[src/rtl/cla_seq_pkg.sv]
// rtl/cla_seq_pkg.sv - shared state encoding and nibble constants for the CLA nibble sequencer
package cla_seq_pkg;

    typedef enum logic [1:0] {
        IDLE = 2'd0,
        RUN  = 2'd1,
        DONE = 2'd2
    } state_t;

    localparam int NIBBLE_W = 4;

    function automatic int nibbles(input int width);
        return width / NIBBLE_W;
    endfunction

endpackage

[src/rtl/cla_seq_nibble_sel.sv]
// rtl/cla_seq_nibble_sel.sv - selects the current operand nibbles for the external CLA slice
module cla_seq_nibble_sel
    import cla_seq_pkg::*;
#(
    parameter int WIDTH = 16,
    parameter int IDX_W = 2
) (
    input  logic                en_i,
    input  logic [WIDTH-1:0]    a_i,
    input  logic [WIDTH-1:0]    b_i,
    input  logic [IDX_W-1:0]    idx_i,
    output logic [NIBBLE_W-1:0] a_o,
    output logic [NIBBLE_W-1:0] b_o
);

    // Forced to zero outside RUN so the slice inputs only move while it is in use.
    always_comb begin
        a_o = '0;
        b_o = '0;
        if (en_i) begin
            a_o = a_i[NIBBLE_W*idx_i +: NIBBLE_W];
            b_o = b_i[NIBBLE_W*idx_i +: NIBBLE_W];
        end
    end

endmodule

[src/rtl/cla_nibble_seq_ctrl.sv]
// rtl/cla_nibble_seq_ctrl.sv - WIDTH-bit adder sequencing one external 4-bit CLA slice, LSB nibble first
// Optional signed-overflow output enabled by CLA_SEQ_OVERFLOW_EN.
module cla_nibble_seq_ctrl
    import cla_seq_pkg::*;
#(
    parameter int WIDTH = 16
) (
    input  logic                clk,
    input  logic                reset,
    input  logic                in_valid,
    output logic                in_ready,
    input  logic [WIDTH-1:0]    a,
    input  logic [WIDTH-1:0]    b,
    input  logic                cin,
    output logic [NIBBLE_W-1:0] slice_a,
    output logic [NIBBLE_W-1:0] slice_b,
    output logic                slice_c0,
    input  logic [NIBBLE_W-1:0] slice_s,
    input  logic                slice_cout,
    output logic                out_valid,
    input  logic                out_ready,
    output logic [WIDTH-1:0]    sum,
    output logic                cout,
    output logic                busy
`ifdef CLA_SEQ_OVERFLOW_EN
    ,
    output logic                ovf
`endif
);

    localparam int NIBBLES = nibbles(WIDTH);
    localparam int IDX_W   = (NIBBLES > 1) ? $clog2(NIBBLES) : 1;

    if (WIDTH < NIBBLE_W || (WIDTH % NIBBLE_W) != 0) begin : g_bad_width
        $error("cla_nibble_seq_ctrl: WIDTH must be a positive multiple of 4");
    end

    state_t             state_q;
    logic [IDX_W-1:0]   idx_q;
    logic               carry_q;
    logic [WIDTH-1:0]   a_q;
    logic [WIDTH-1:0]   b_q;
    logic [WIDTH-1:0]   sum_q;
    logic               cout_q;
`ifdef CLA_SEQ_OVERFLOW_EN
    logic               ovf_q;
`endif

    always_ff @(posedge clk or posedge reset) begin
        if (reset) begin
            state_q <= IDLE;
            idx_q   <= '0;
            carry_q <= 1'b0;
            a_q     <= '0;
            b_q     <= '0;
            sum_q   <= '0;
            cout_q  <= 1'b0;
`ifdef CLA_SEQ_OVERFLOW_EN
            ovf_q   <= 1'b0;
`endif
        end else begin
            case (state_q)
                IDLE: begin
                    if (in_valid) begin
                        a_q     <= a;
                        b_q     <= b;
                        carry_q <= cin;
                        idx_q   <= '0;
                        state_q <= RUN;
                    end
                end
                RUN: begin
                    sum_q[NIBBLE_W*idx_q +: NIBBLE_W] <= slice_s;
                    carry_q <= slice_cout;
                    idx_q   <= idx_q + 1'b1;
                    if (idx_q == IDX_W'(NIBBLES - 1)) begin
                        cout_q  <= slice_cout;
`ifdef CLA_SEQ_OVERFLOW_EN
                        // Carry into the MSB differs from carry out of it.
                        ovf_q   <= slice_cout ^ (a_q[WIDTH-1] ^ b_q[WIDTH-1] ^ slice_s[NIBBLE_W-1]);
`endif
                        idx_q   <= '0;
                        state_q <= DONE;
                    end
                end
                DONE: begin
                    if (out_ready) begin
                        state_q <= IDLE;
                    end
                end
                default: state_q <= IDLE;
            endcase
        end
    end

    cla_seq_nibble_sel #(
        .WIDTH (WIDTH),
        .IDX_W (IDX_W)
    ) u_nibble_sel (
        .en_i  (state_q == RUN),
        .a_i   (a_q),
        .b_i   (b_q),
        .idx_i (idx_q),
        .a_o   (slice_a),
        .b_o   (slice_b)
    );

    assign slice_c0  = (state_q == RUN) & carry_q;
    assign in_ready  = (state_q == IDLE);
    assign out_valid = (state_q == DONE);
    assign busy      = (state_q != IDLE);
    assign sum       = sum_q;
    assign cout      = cout_q;
`ifdef CLA_SEQ_OVERFLOW_EN
    assign ovf       = ovf_q;
`endif

endmodule

[config.mk]
export PLATFORM = asap7
export DESIGN_NAME = cla_nibble_seq_ctrl
export DESIGN_NICKNAME = d
export VERILOG_FILES = /design/src/rtl/cla_seq_pkg.sv /design/src/rtl/cla_seq_nibble_sel.sv /design/src/rtl/cla_nibble_seq_ctrl.sv
export SDC_FILE = /design/constraint.sdc
export NUM_CORES = 1
export LEC_CHECK = 0
export ABC_CLOCK_PERIOD_IN_PS = 210
export BUFFER_PORTS_ARGS = -buffer_cell BUFx4_ASAP7_75t_R
export CAP_MARGIN = 30
export CORE_ASPECT_RATIO = 1.1
export CORE_MARGIN = 1.2
export CORE_UTILIZATION = 53
export CORNER = BC
export CTS_BUF_LIST = BUFx4_ASAP7_75t_R
export CTS_CLUSTER_SIZE = 14
export DETAILED_ROUTE_END_ITERATION = 10
export PLACE_DENSITY_LB_ADDON = 0.2
export SLEW_MARGIN = 25
export SYNTH_ARGS = -nofsm -noshare
export SYNTH_HDL_FRONTEND = slang
export SYNTH_HIERARCHICAL = 1
export SYNTH_MINIMUM_KEEP_SIZE = 0
export SYNTH_SLANG_ARGS = --single-unit
[constraint.sdc]
# times in ps, capacitances in fF
create_clock -name clk -period 210 [get_ports clk]
set_input_delay 42 -clock clk [delete_from_list [all_inputs] [get_ports clk]]
set_output_delay 42 -clock clk [all_outputs]
set_load 2 [all_outputs]
### After elaboration in Yosys (flattened, before gate mapping)

Index checks and enable logic that the tools add are counted.

| storage, ports and cells | value |
|---|---|
| bits in writable memories | 0 |
| memories | 0 |
| latch bits | 0 |
| memory bits (read-only) | 0 |
| output and inout bits | 29 |
| bits in registers | 54 |

| operators by class | value |
|---|---|
| shifts and indexed selects | 4 |
| add/sub/neg operators | 2 |
| magnitude comparators | 0 |
| multipliers | 0 |
| reduce and logical (&&, ||, !) cells | 7 |
| bitwise logic cells | 1 |
| eq/ne operators | 6 |
| muxes and demuxes | 12 |
| divide/modulo/power cells | 0 |

Operators by type and width:

| kind | count |
|---|---|
| $neg A4 Y34 | 1 |
| $shift A4 B34 Y16 const A | 1 |
| $shiftx A4 B34 Y16 | 1 |
| $shiftx A16 B5 Y4 | 2 |
| $bwmux W16 | 1 |
| $mux W2 | 5 |
| $mux W4 | 2 |
| $pmux W2 S3 | 1 |
| $reduce_and A2 Y1 | 3 |
| $eq A2 B2 Y1 const B | 2 |
| $ne A2 B2 Y1 const B | 2 |
| $pmux W2 S2 | 1 |
| $reduce_bool A2 Y1 | 2 |
| $reduce_and A3 Y1 | 1 |
| $add A2 B1 Y2 const B | 1 |
| $eq A2 B1 Y1 const B | 1 |
| $logic_not A2 Y1 | 1 |
| $ne A2 B1 Y1 const B | 1 |
| $pmux W1 S2 | 1 |
| $and A1 B1 Y1 | 1 |
| $mux W1 | 1 |

### Depth between registers and ports, before layout

Gate-level depths: netlist of the first run.

| logic depth | value |
|---|---|
| depth after elaboration | 3 |
| depth in mapped cells | 6 |
| gate-level depth less buffers | 4 |

### Modules after synthesis

Netlist of the first run, hierarchy kept.

By module, submodules not included:

| module | cells each | times used | area an instance (um2) |
|---|---|---|---|
| cla_nibble_seq_ctrl | 249 | 1 | 36.465 |
| cla_seq_nibble_sel | 46 | 1 | 4.534 |

### Worst setup path before layout of the first run

No wires, ideal clock.

| timing | value |
|---|---|
| kind | register to output |
| from | register idx_q[1] |
| to | output port slice_b[2] |
| path slack | 21.2 ps |
| path buffers | 1 |
| cell stages (with the launch flop) | 6 |
| arrival time | 146.8 ps |
| data required time | 168.0 ps |
| path through | DFFASRHQNx1 INVx2 INVx2 BUFx6f AO21x1 AO22x2 |

| on the way | value |
|---|---|
| longest elaborated chain between the ends | 2 |

RTL lines:

| what | line | RTL |
|---|---|---|
| from (decl) | cla_nibble_seq_ctrl.sv:39 | `logic [IDX_W-1:0] idx_q;` |
| from (signal assigned) | cla_nibble_seq_ctrl.sv:75 | `idx_q <= idx_q + 1'b1;` |
| $shiftx A16 B5 Y4 | cla_seq_nibble_sel.sv:22 | `b_o = b_i[NIBBLE_W*idx_i +: NIBBLE_W];` |
| $mux W4 | cla_seq_nibble_sel.sv:20 | `if (en_i) begin` |
| to (decl) | cla_nibble_seq_ctrl.sv:16 | `output logic [NIBBLE_W-1:0] slice_b,` |

No other way between the ends.

### Worst setup path in the final report of the first run

| timing | value |
|---|---|
| from | register idx_q[1] |
| to | output port slice_a[0] |

| on the way | value |
|---|---|
| longest elaborated chain between the ends | 2 |

RTL lines:

| what | line | RTL |
|---|---|---|
| $shiftx A16 B5 Y4 | cla_seq_nibble_sel.sv:21 | `a_o = a_i[NIBBLE_W*idx_i +: NIBBLE_W];` |
| $mux W4 | cla_seq_nibble_sel.sv:20 |  |
| to (decl) | cla_nibble_seq_ctrl.sv:15 | `output logic [NIBBLE_W-1:0] slice_a,` |

No other way between the ends.

==> summary.txt, run 1 <==
Number of distinct library cells after synthesis -> 26
Quantity of I/O buffers inserted on ports -> 70
Worst vdd ir -> 10.2 mV
Dominant cell type by count on the critical path -> BUFx6f
TNS Setup -> -160 ps
Wire length on M3 -> 378 um
Final routed wire length divided by cell count -> 1.49 um
CTS clock-pin slew for the worst setup and hold paths -> 22 ps
Placed inst area -> 51.7 um^2
Proportion of layout cells with a drive suffix above 1 -> 0.382
TritonCTS clock tree -> built
Cell count after synthesis -> 295
Number of pins with negative max-slew slack in the final report -> 0
Yosys warning total -> 33
Reported net switching power -> 0.881 mW
Final setup viols -> 8
Post-route fraction of the period consumed by the critical path -> 1.10
Clk network pwr share -> 0.074
Final Hold Violating Endpoints -> 0
Post-synthesis cell type with the largest combined area -> DFFASRHQNx1
Worst Setup Path Type -> flip-flop to primary output
Max_slew headroom -> 0.623
Effective utilization at floorplan -> 0.553
Part of the power in registers -> 0.317
Initial DRC count -> 43
Number of max-cap violations -> 0
Die outline height -> 11.6 um
Worst-skew pair later-pin latency -> 43 ps
Post-layout instance area -> 54.6 um^2
Number of clock sinks -> 54
Count of nets left with antenna violations after detail routing -> 0
Switching share of power -> 0.356
Static power due to leakage -> 29.3 nW
Internal Dissipation -> 1.59 mW
Die span in x -> 10.8 um
Maximum number of pins on one net before global-route repair -> 55
Number of levels the H-tree was split into -> 2
Critical path, cell by cell -> INVx3 > BUFx6f > AND2x4 > AO21x1 > AO22x2 > BUFx6f
Mean post-synth cell area -> 0.139 um^2
Yosys reg bits -> 54
Arr. time, crit path -> 190 ps
Wire length on M2 -> 255 um
Largest stage delay, worst path -> 50 ps
Hold-fix buffers, CTS -> 0
DIE AREA -> 125 um^2
Post-route total power -> 2.47 mW
Element type at the critical path start -> flip-flop
Placed cell count -> 480
Largest delay contributor family on the critical path -> flip-flops
Vias per std cell -> 5.80
Number of vias after detailed routing -> 2870
First-pass detailed-route iteration total -> 4
Number of nets in the layout -> 470
Top post-synthesis cells by count -> INVx1 (58), DFFASRHQNx1 (54), NAND2x1 (35), AO21x1 (33), OA21x2 (32)
Class of the worst hold path -> input pin to flip-flop
Failing checks -> negative setup slack
Clock root cell -> BUFx4
Share of async-settable or async-resettable flops after synthesis -> 1.00
Result of the run -> finished with violations
Number of cells on the worst reg-to-reg path -> 6
Buffers from clock root to sink, at most -> 2
Non-filler instance count after layout -> 495
Most frequently used cell type in the post-synthesis netlist -> INVx1
First-pass GRT wire length -> 1210 um
Number of top-level design ports -> 71
Hold path depth -> 2
Sum of net half-perimeters after detailed placement -> 577 um
Buf/Inv on CP -> 3
Dominant register cell in the synthesized netlist -> DFFASRHQNx1
Worst clock skew on the final layout -> 2.71 ps
Final critical-path required period -> 232 ps
Setup crit end kind -> primary output
Cell types with the largest area share after synthesis -> DFFASRHQNx1 (50%), OA21x2 (8.0%), NAND2x1 (7.5%), AO21x1 (7.0%), INVx1 (6.2%)
Smallest setup slack after layout -> -21.9 ps
Antenna Diode Count -> 0
Required time at the endpoint of the critical path -> 168 ps
Synth top area share -> 0.499
Num CTS Buffers -> 5
Top achievable clock speed -> 4310 MHz
GRT Resource Usage Total -> 0.0737
Worst Tran Pin Value -> 121 ps
Sequential element share of the synthesized area -> 0.499
Critical-path maximum fanout -> 8
Area of the core region -> 74.1 um^2
Crit. path cell count -> 6
M4 layer wire length in the routed design -> 65 um
Total wire length after detailed routing -> 739 um
Areal power density over the cells -> 45300 nW/um^2
Total congestion overflow -> 0
Global placer's final weighted congestion -> 0.558
Combinational group share of total power -> 0.609
Vias in the first global route -> 2762
DRC Markers -> 0
Slowest stage cell on the critical path -> DFFASRHQNx1
Growth of design area from synthesis to finish -> 33.1%
RSZ-0062 raised after global routing -> yes
Final core occ -> 0.737
Row count -> 33
Post-synth design cell area -> 41.0 um^2
cells by family after synthesis:
group | count (synthesis) | synth area share
AOI/OAI and AO/OA | 80 | 0.200
buffers and inverters | 76 | 0.108
DFF | 54 | 0.499
other | 1 | 0.00107
and+or+nand+nor | 84 | 0.192
worst paths after layout:
check / start / to / slack, ps
worst max-delay path: idx_q[1] / slice_a[0] / -22
worst min-delay path: a[4] / a_q[4] / 15
worst max register to register: state_q[1] / a_q[1] / 22
worst min register to register: cout / cout / 39
max in group asynchronous: reset / a_q[6] / 144
min in group asynchronous: reset / sum[0] / 34
metrics by stage:
stage,setup WS (ps),hold slack (ps)
detailed placement,7.22,39.6
finish,-21.9,14.9
global placement,11.5,39.4
CTS,-21.5,14.5
global route,-26.8,13.0
floorplan,21.2,38.1
area by class of cell:
type / count / area, um^2
tap: 66 / 1.92
multi-input combinational: 164 / 16.9
tie: 54 / 2.36
clock buffer: 5 / 0.510
clock inverter: 3 / 0.190
timing repair buffer: 88 / 9.49
fill: 413 / 19.5
sequential: 54 / 20.5
inverter: 61 / 2.76
per-layer routing:
layer,track usage,up-vias,share of wire
M4,0.0273,42,0.088
M3,0.156,150,0.51
M7,0,-,0
M5,0.0285,0,0.053
M2,0.148,1525,0.35
M1,-,1153,-
M6,0,0,0
power groups by stage:
stage | Clock (mW) | Sequential (mW) | Combinational, mW
finish | 0.183 | 0.783 | 1.51
detailed placement | 0 | 0.795 | 1.35
CTS | 0.186 | 0.784 | 1.48
global route | 0.195 | 0.794 | 1.57
floorplan | 0 | 0.783 | 1.05
global placement | 0 | 0.793 | 1.33
state kept, by name (all words and copies together) (netlist names):
name     flops
sum         16
cout         1
state_q      2
b_q         16
carry_q      1
a_q         16
idx_q        2
cells in the final DEF, fill, tap and decap left out, types with 2 or more instances in the layout:
master	count
AND2x2	8
AND2x4	15
AND3x1	7
AND4x1	9
AND5x1	4
AO21x1	33
AO22x2	8
AOI21x1	3
BUFx3	12
BUFx4	68
BUFx6f	12
DFFASRHQNx1	54
INVx1	57
INVx2	4
INVx3	3
NAND2x1	35
NOR2x1	2
OA21x2	32
OR3x1	2
TIEHIx1	54
repair_timing:
item	CTS	global route
pin swaps	9	3
setup buffers	2	5
gates resized for setup	31	6
endpoints found under the setup margin	9	11
hold endpoints to repair	0	0
No activity file was read; power rests on OpenSTA's default activity.
==> inputs of run 2 (changes only) <==
- REMOVE_ABC_BUFFERS: default -> 1
==> run 2 against run 1 <==
Net effect:
- the flow still finishes with violations (negative setup slack)
- critical path depth unchanged
- worst hold slack worse by 0.14 ps
- first-iteration DRC count fell by 35%
- non-clock buffer count up 2
- combinational power about the same
- global-route usage is 0.24 points higher
- largest cell class unchanged
==> summary.txt, run 2 (synthesized netlist as in run 1, its figures left out) <==
Result of the run -> finished with violations
Failing checks -> negative setup slack
Leading cell type in the layout, fill and taps excluded -> BUFx4
Max_slew headroom -> 0.634 (+0.0107)
DRC Markers -> 0 (unchanged)
Element type at the critical path start -> flip-flop
Final Hold Violating Endpoints -> 0 (unchanged)
Growth of design area from synthesis to finish -> 33.7%
Post-route fraction of the period consumed by the critical path -> 1.11 (+0.00831)
Worst Setup Path Type -> flip-flop to primary output
Number of nets in the layout -> 472 (+0.43%)
Areal power density over the cells -> 45500 nW/um^2 (+0.43%)
GRT Resource Usage Total -> 0.0761 (+0.00235)
Final critical-path required period -> 234 ps (+1.75 ps)
Clk network pwr share -> 0.075 (about the same)
Antenna Diode Count -> 0 (unchanged)
Number of levels the H-tree was split into -> 2 (unchanged)
Number of pins with negative max-slew slack in the final report -> 0 (unchanged)
First-pass detailed-route iteration total -> 2 (-2)
Internal reg-to-reg setup slack -> 35 ps (+13 ps)
Number of top-level design ports -> 71 (unchanged)
Sum of net half-perimeters after detailed placement -> 574 um (-0.43%)
Hold path startpoint -> b[1]
TNS Setup -> -173 ps (-13.2 ps)
Die outline height -> 11.6 um (unchanged)
Proportion of layout cells with a drive suffix above 1 -> 0.383 (+0.000546)
Hold-fix buffers, CTS -> 0 (unchanged)
RSZ-0062 raised after global routing -> yes
Total wire length after detailed routing -> 748 um (+1.2%)
Worst slack after detailed placement -> 19.2 ps (+11.9 ps)
Worst Tran Pin Value -> 117 ps (-3.43 ps)
Static power due to leakage -> 29.4 nW (+0.59%)
Required time at the endpoint of the critical path -> 168 ps (about the same)
Non-filler instance count after layout -> 497 (+0.40%)
RR Endpoint -> b_q[13]
Part of the power in registers -> 0.313 (-0.004)
Total congestion overflow -> 0 (unchanged)
Setup crit end kind -> primary output
Worst-skew pair later-pin latency -> 43 ps (about the same)
Placed cell count -> 481 (+0.21%)
Num CTS Buffers -> 5 (unchanged)
Launch instance of the worst register-to-register path -> state_q[1]
Hold path depth -> 2 (unchanged)
TritonCTS clock tree -> built
Buffers from clock root to sink, at most -> 2 (unchanged)
Global placer's final weighted congestion -> 0.564 (+1.2%)
Maximum number of pins on one net before global-route repair -> 55 (unchanged)
Vias in the first global route -> 2802 (+1.4%)
Post-route total power -> 2.49 mW (+0.88%)
Reported net switching power -> 0.888 mW (+0.88%)
Arr. time, crit path -> 192 ps (+2 ps)
Final core occ -> 0.740 (+0.00335)
Effective utilization at floorplan -> 0.553 (unchanged)
Most used cells in the layout excluding fill and tap cells -> BUFx4 (67), INVx1 (58), DFFASRHQNx1 (54), TIEHIx1 (54), NAND2x1 (35)
Row count -> 33 (unchanged)
Filler cell count -> 407 (-1.5%)
Area of the core region -> 74.1 um^2 (unchanged)
Switching share of power -> 0.356 (about the same)
Combinational group share of total power -> 0.612 (+0.003)
Number of cells on the worst reg-to-reg path -> 6 (unchanged)
First-pass GRT wire length -> 1240 um (+2.5%)
Post-layout instance area -> 54.8 um^2 (+0.45%)
Placed inst area -> 51.9 um^2 (+0.28%)
Die span in x -> 10.8 um (unchanged)
CTS clock-pin slew for the worst setup and hold paths -> 22 ps (about the same)
Worst clock skew on the final layout -> 2.30 ps (-0.407 ps)
Vias per std cell -> 5.79 (about the same)
Number of max-cap violations -> 0 (unchanged)
Number of vias after detailed routing -> 2880 (+0.35%)
Class of the worst hold path -> input pin to flip-flop
Clock root cell -> BUFx4
Worst Hold Margin -> 14.8 ps (-0.141 ps)
Worst vdd ir -> 10.6 mV (+3.8%)
Sink of the worst hold path -> b_q[1]
Internal Dissipation -> 1.61 mW (+0.89%)
Final setup viols -> 8 (unchanged)
Critical-path maximum fanout -> 7 (-1)
Quantity of I/O buffers inserted on ports -> 70 (unchanged)
Number of clock sinks -> 54 (unchanged)
DIE AREA -> 125 um^2 (unchanged)
Count of nets left with antenna violations after detail routing -> 0 (unchanged)
Top achievable clock speed -> 4280 MHz (-0.75%)
Final routed wire length divided by cell count -> 1.51 um (+0.81%)
Initial DRC count -> 28 (-35%)
Smallest setup slack after layout -> -23.6 ps (-1.75 ps)
-- run 2: changes by cell type in the layout (fill, tap and decap cells not counted), sizes merged --
cell / delta
BUF: +2
-- run 2: cell type report --
type / count / area, um^2 / share of cell area
timing repair buffer: 90 / 9.71 / 0.177
tap: 66 / 1.92 / 0.0351
inverter: 61 / 2.73 / 0.0497
multi-input combinational: 164 / 16.9 / 0.309
sequential: 54 / 20.5 / 0.373
tie: 54 / 2.36 / 0.0431
clock buffer: 5 / 0.510 / 0.00931
clock inverter: 3 / 0.190 / 0.00346
-- run 2: worst max-delay path by stage --
stage | start | to | slack (ps) | cells past startpoint
final | idx_q[1] | slice_a[3] | -24 | 6
after global placement | idx_q[1] | slice_a[3] | 21 | 6
after global routing | idx_q[1] | slice_b[1] | -29 | 6
after floorplan | state_q[1] | a_q[0] | -27 | 2
after CTS | idx_q[1] | slice_a[2] | -22 | 6
after detailed placement | idx_q[1] | slice_b[3] | 19 | 6
-- run 2: power by group through the flow --
stage / clock network [mW] / registers (mW) / logic, mW
detailed placement: 0 / 0.792 / 1.36
global placement: 0 / 0.790 / 1.34
CTS: 0.187 / 0.781 / 1.51
global route: 0.198 / 0.792 / 1.59
finish: 0.187 / 0.780 / 1.53
floorplan: 0 / 0.822 / 0.936
-- run 2: worst max-delay path: stages, from the launching register on --
cell and delay, ps:
DFFASRHQNx1 48, INVx2 15, BUFx6f 19, AND2x4 15
AO21x1 16, AO22x2 20, BUFx6f 13
-- run 2: what timing repair did --
item,4_1_cts,5_1_grt
cloned,1,0
setup endpoints to repair,9,10
gates resized for setup,42,2
pin swaps,12,2
setup buffers,2,5
-- run 2: layer usage --
layer | routed length [um] | track usage
M2 | 263 | 0.162
M3 | 363 | 0.153
M4 | 79 | 0.0286
M5 | 41 | 0.0305
M6 | 0 | 0
M7 | 0 | 0
==> inputs of run 3 (changes only) <==
- CORE_ASPECT_RATIO: 1.1 -> 2
==> run 3 against run 2 <==
Net effect:
- the flow still finishes with violations (negative setup slack)
- sequential power about the same
- utilization decreased by 0.50 points
- sequential cell count unchanged
- first-iteration DRC count increased by 110%
- clock-buffer cell count increased by 2
- wire length increased by 5.9%
- worst hold slack improved by 0.64 ps
- setup slack improved by 1.9 ps
- fmax increased by 0.83%
- combinational power about the same
- final area increased by 0.27%
- total power decreased by 0.48%
==> summary.txt, run 3 (synthesized netlist as in run 1, its figures left out) <==
Critical path, cell by cell -> INVx3 > BUFx6f > AND2x4 > AO21x1 > AO22x2 > BUFx6f
Number of clock sinks -> 54 (unchanged)
Top achievable clock speed -> 4320 MHz (+0.83%)
Die span in x -> 8.62 um (-20%)
Row count -> 45 (+36%)
Class of the worst hold path -> input pin to flip-flop
Post-route fraction of the period consumed by the critical path -> 1.10 (-0.00912)
Number of pins with negative max-slew slack in the final report -> 0 (unchanged)
Number of levels the H-tree was split into -> 2 (unchanged)
Effective utilization at floorplan -> 0.548 (-0.00517)
Dominant cell type by count on the critical path -> BUFx6f
RSZ-0062 raised after global routing -> yes
CTS clock-pin slew for the worst setup and hold paths -> 20 ps (-2 ps)
DRC Markers -> 0 (unchanged)
Total wire length after detailed routing -> 792 um (+5.9%)
Maximum number of pins on one net before global-route repair -> 55 (unchanged)
Quantity of I/O buffers inserted on ports -> 70 (unchanged)
Area of the core region -> 74.8 um^2 (+0.94%)
Initial DRC count -> 58 (+110%)
Post-layout instance area -> 55.0 um^2 (+0.27%)
Final Hold Violating Endpoints -> 0 (unchanged)
Number of max-cap violations -> 0 (unchanged)
Largest stage delay, worst path -> 50 ps (+2 ps)
M4 layer wire length in the routed design -> 56 um (-29%)
Area of the multi-input gates -> 16.9 um^2 (-0.34%)
Total congestion overflow -> 0 (unchanged)
Worst vdd ir -> 8.45 mV (-20%)
Number of vias after detailed routing -> 2920 (+1.4%)
Proportion of layout cells with a drive suffix above 1 -> 0.376 (-0.00724)
Number of top-level design ports -> 71 (unchanged)
Worst Hold Margin -> 15.4 ps (+0.639 ps)
Vias per std cell -> 5.66 (-2.3%)
GRT Resource Usage Total -> 0.0796 (+0.00356)
Element type at the critical path start -> flip-flop
Leading cell type in the layout, fill and taps excluded -> BUFx4
Global placer's final weighted congestion -> 0.497 (-12%)
First-pass GRT wire length -> 1330 um (+7.3%)
Antenna Diode Count -> 0 (unchanged)
Clock root cell -> BUFx4
Worst-skew pair later-pin latency -> 43 ps (about the same)
Slowest stage cell on the critical path -> DFFASRHQNx1
FF+latch area -> 20.5 um^2 (unchanged)
Required time at the endpoint of the critical path -> 168 ps (about the same)
Sum of net half-perimeters after detailed placement -> 598 um (+4.1%)
Final critical-path required period -> 232 ps (-1.92 ps)
Vias in the first global route -> 2941 (+5.0%)
Areal power density over the cells -> 45200 nW/um^2 (-0.74%)
Most used cells in the layout excluding fill and tap cells -> BUFx4 (69), INVx1 (58), DFFASRHQNx1 (54), TIEHIx1 (54), NAND2x1 (35)
Worst clock skew on the final layout -> 1.98 ps (-0.317 ps)
Count of nets left with antenna violations after detail routing -> 0 (unchanged)
Worst Setup Path Type -> flip-flop to primary output
Wire length on M2 -> 246 um (-6.5%)
DIE AREA -> 128 um^2 (+2.0%)
Num CTS Buffers -> 5 (unchanged)
Worst Tran Pin Value -> 140 ps (+22.6 ps)
Placed inst area -> 52.3 um^2 (+0.79%)
Die outline height -> 14.8 um (+28%)
Buffers from clock root to sink, at most -> 2 (unchanged)
Buf/Inv on CP -> 3 (unchanged)
TNS Setup -> -153 ps (+20.4 ps)
Internal reg-to-reg setup slack -> 37 ps (+2 ps)
Wire length on M3 -> 447 um (+23%)
Max_slew headroom -> 0.563 (-0.0708)
Filler cell count -> 388 (-4.7%)
First-pass detailed-route iteration total -> 3 (+1)
Hold-fix buffers, CTS -> 0 (unchanged)
Static power due to leakage -> 28.7 nW (-2.6%)
TritonCTS clock tree -> built
Worst slack after detailed placement -> 6.02 ps (-13.1 ps)
Result of the run -> finished with violations
Number of nets in the layout -> 468 (-0.85%)
Setup crit end kind -> primary output
Final routed wire length divided by cell count -> 1.53 um (+2.0%)
Uppermost signal routing layer after detailed routing -> M5
Final setup viols -> 8 (unchanged)
Failing checks -> negative setup slack
Growth of design area from synthesis to finish -> 34.1%
Critical-path maximum fanout -> 8 (+1)
Largest delay contributor family on the critical path -> flip-flops
Smallest setup slack after layout -> -21.7 ps (+1.92 ps)
Arr. time, crit path -> 190 ps (-2 ps)
==> run 3: cell count changes in the layout (fill, tap and decap cells not counted), sizes merged <==
| cell | before | now |
|---|---|---|
| BUF | 95 | 93 |
| INV | 64 | 61 |
==> run 3: worst paths after layout <==
kind                            startpoint          to  cells past startpoint
max in group asynchronous            reset    idx_q[1]                      3
worst min-delay path                 b[11]     b_q[11]                      2
worst min register to register        cout        cout                      1
worst max register to register  state_q[1]      b_q[1]                      6
worst max-delay path              idx_q[1]  slice_a[1]                      6
min in group asynchronous            reset     sum[10]                      3
==> run 3: stage by stage <==
| step | utilization | power, mW | instances |
|---|---|---|---|
| 6_report | 0.735 | 2.48 | 516 |
| 4_1_cts | 0.731 | 2.47 | 513 |
| 3_3_place_gp | 0.699 | 2.13 | 503 |
| 2_1_floorplan | - | 1.76 | 333 |
| 3_5_place_dp | 0.699 | 2.14 | 503 |
| 5_1_grt | 0.735 | 2.57 | 516 |
==> run 3: layer usage <==
metal  vias to the layer above  GRT usage
M1                        1148          -
M2                        1591      0.145
M3                         139      0.181
M4                          42     0.0245
M5                           0     0.0346
M6                           0          0
M7                           -          0
==> run 3: layout make-up <==
type                    instances  area share
clock buffers                   7      0.0130
inverters                      61      0.0499
multi-input cells             164       0.307
flip-flops and latches         54       0.372
well taps                      90      0.0477
tie cells                      54      0.0430
repair buffers                 86       0.167
==> run 3: power by group <==
group	internal [mW]	total (mW)	switching (mW)	leakage (nW)
logic	0.851	1.51	0.656	21.6
registers	0.668	0.782	0.113	6.48
clock network	0.0801	0.193	0.113	0.533
==> run 3: repair_timing <==
item | in CTS | in global routing
setup endpoints to repair | 10 | 10
pin swaps | 13 | 2
resized for setup | 36 | 1
gates cloned | 0 | 0
setup buffers | 3 | 3
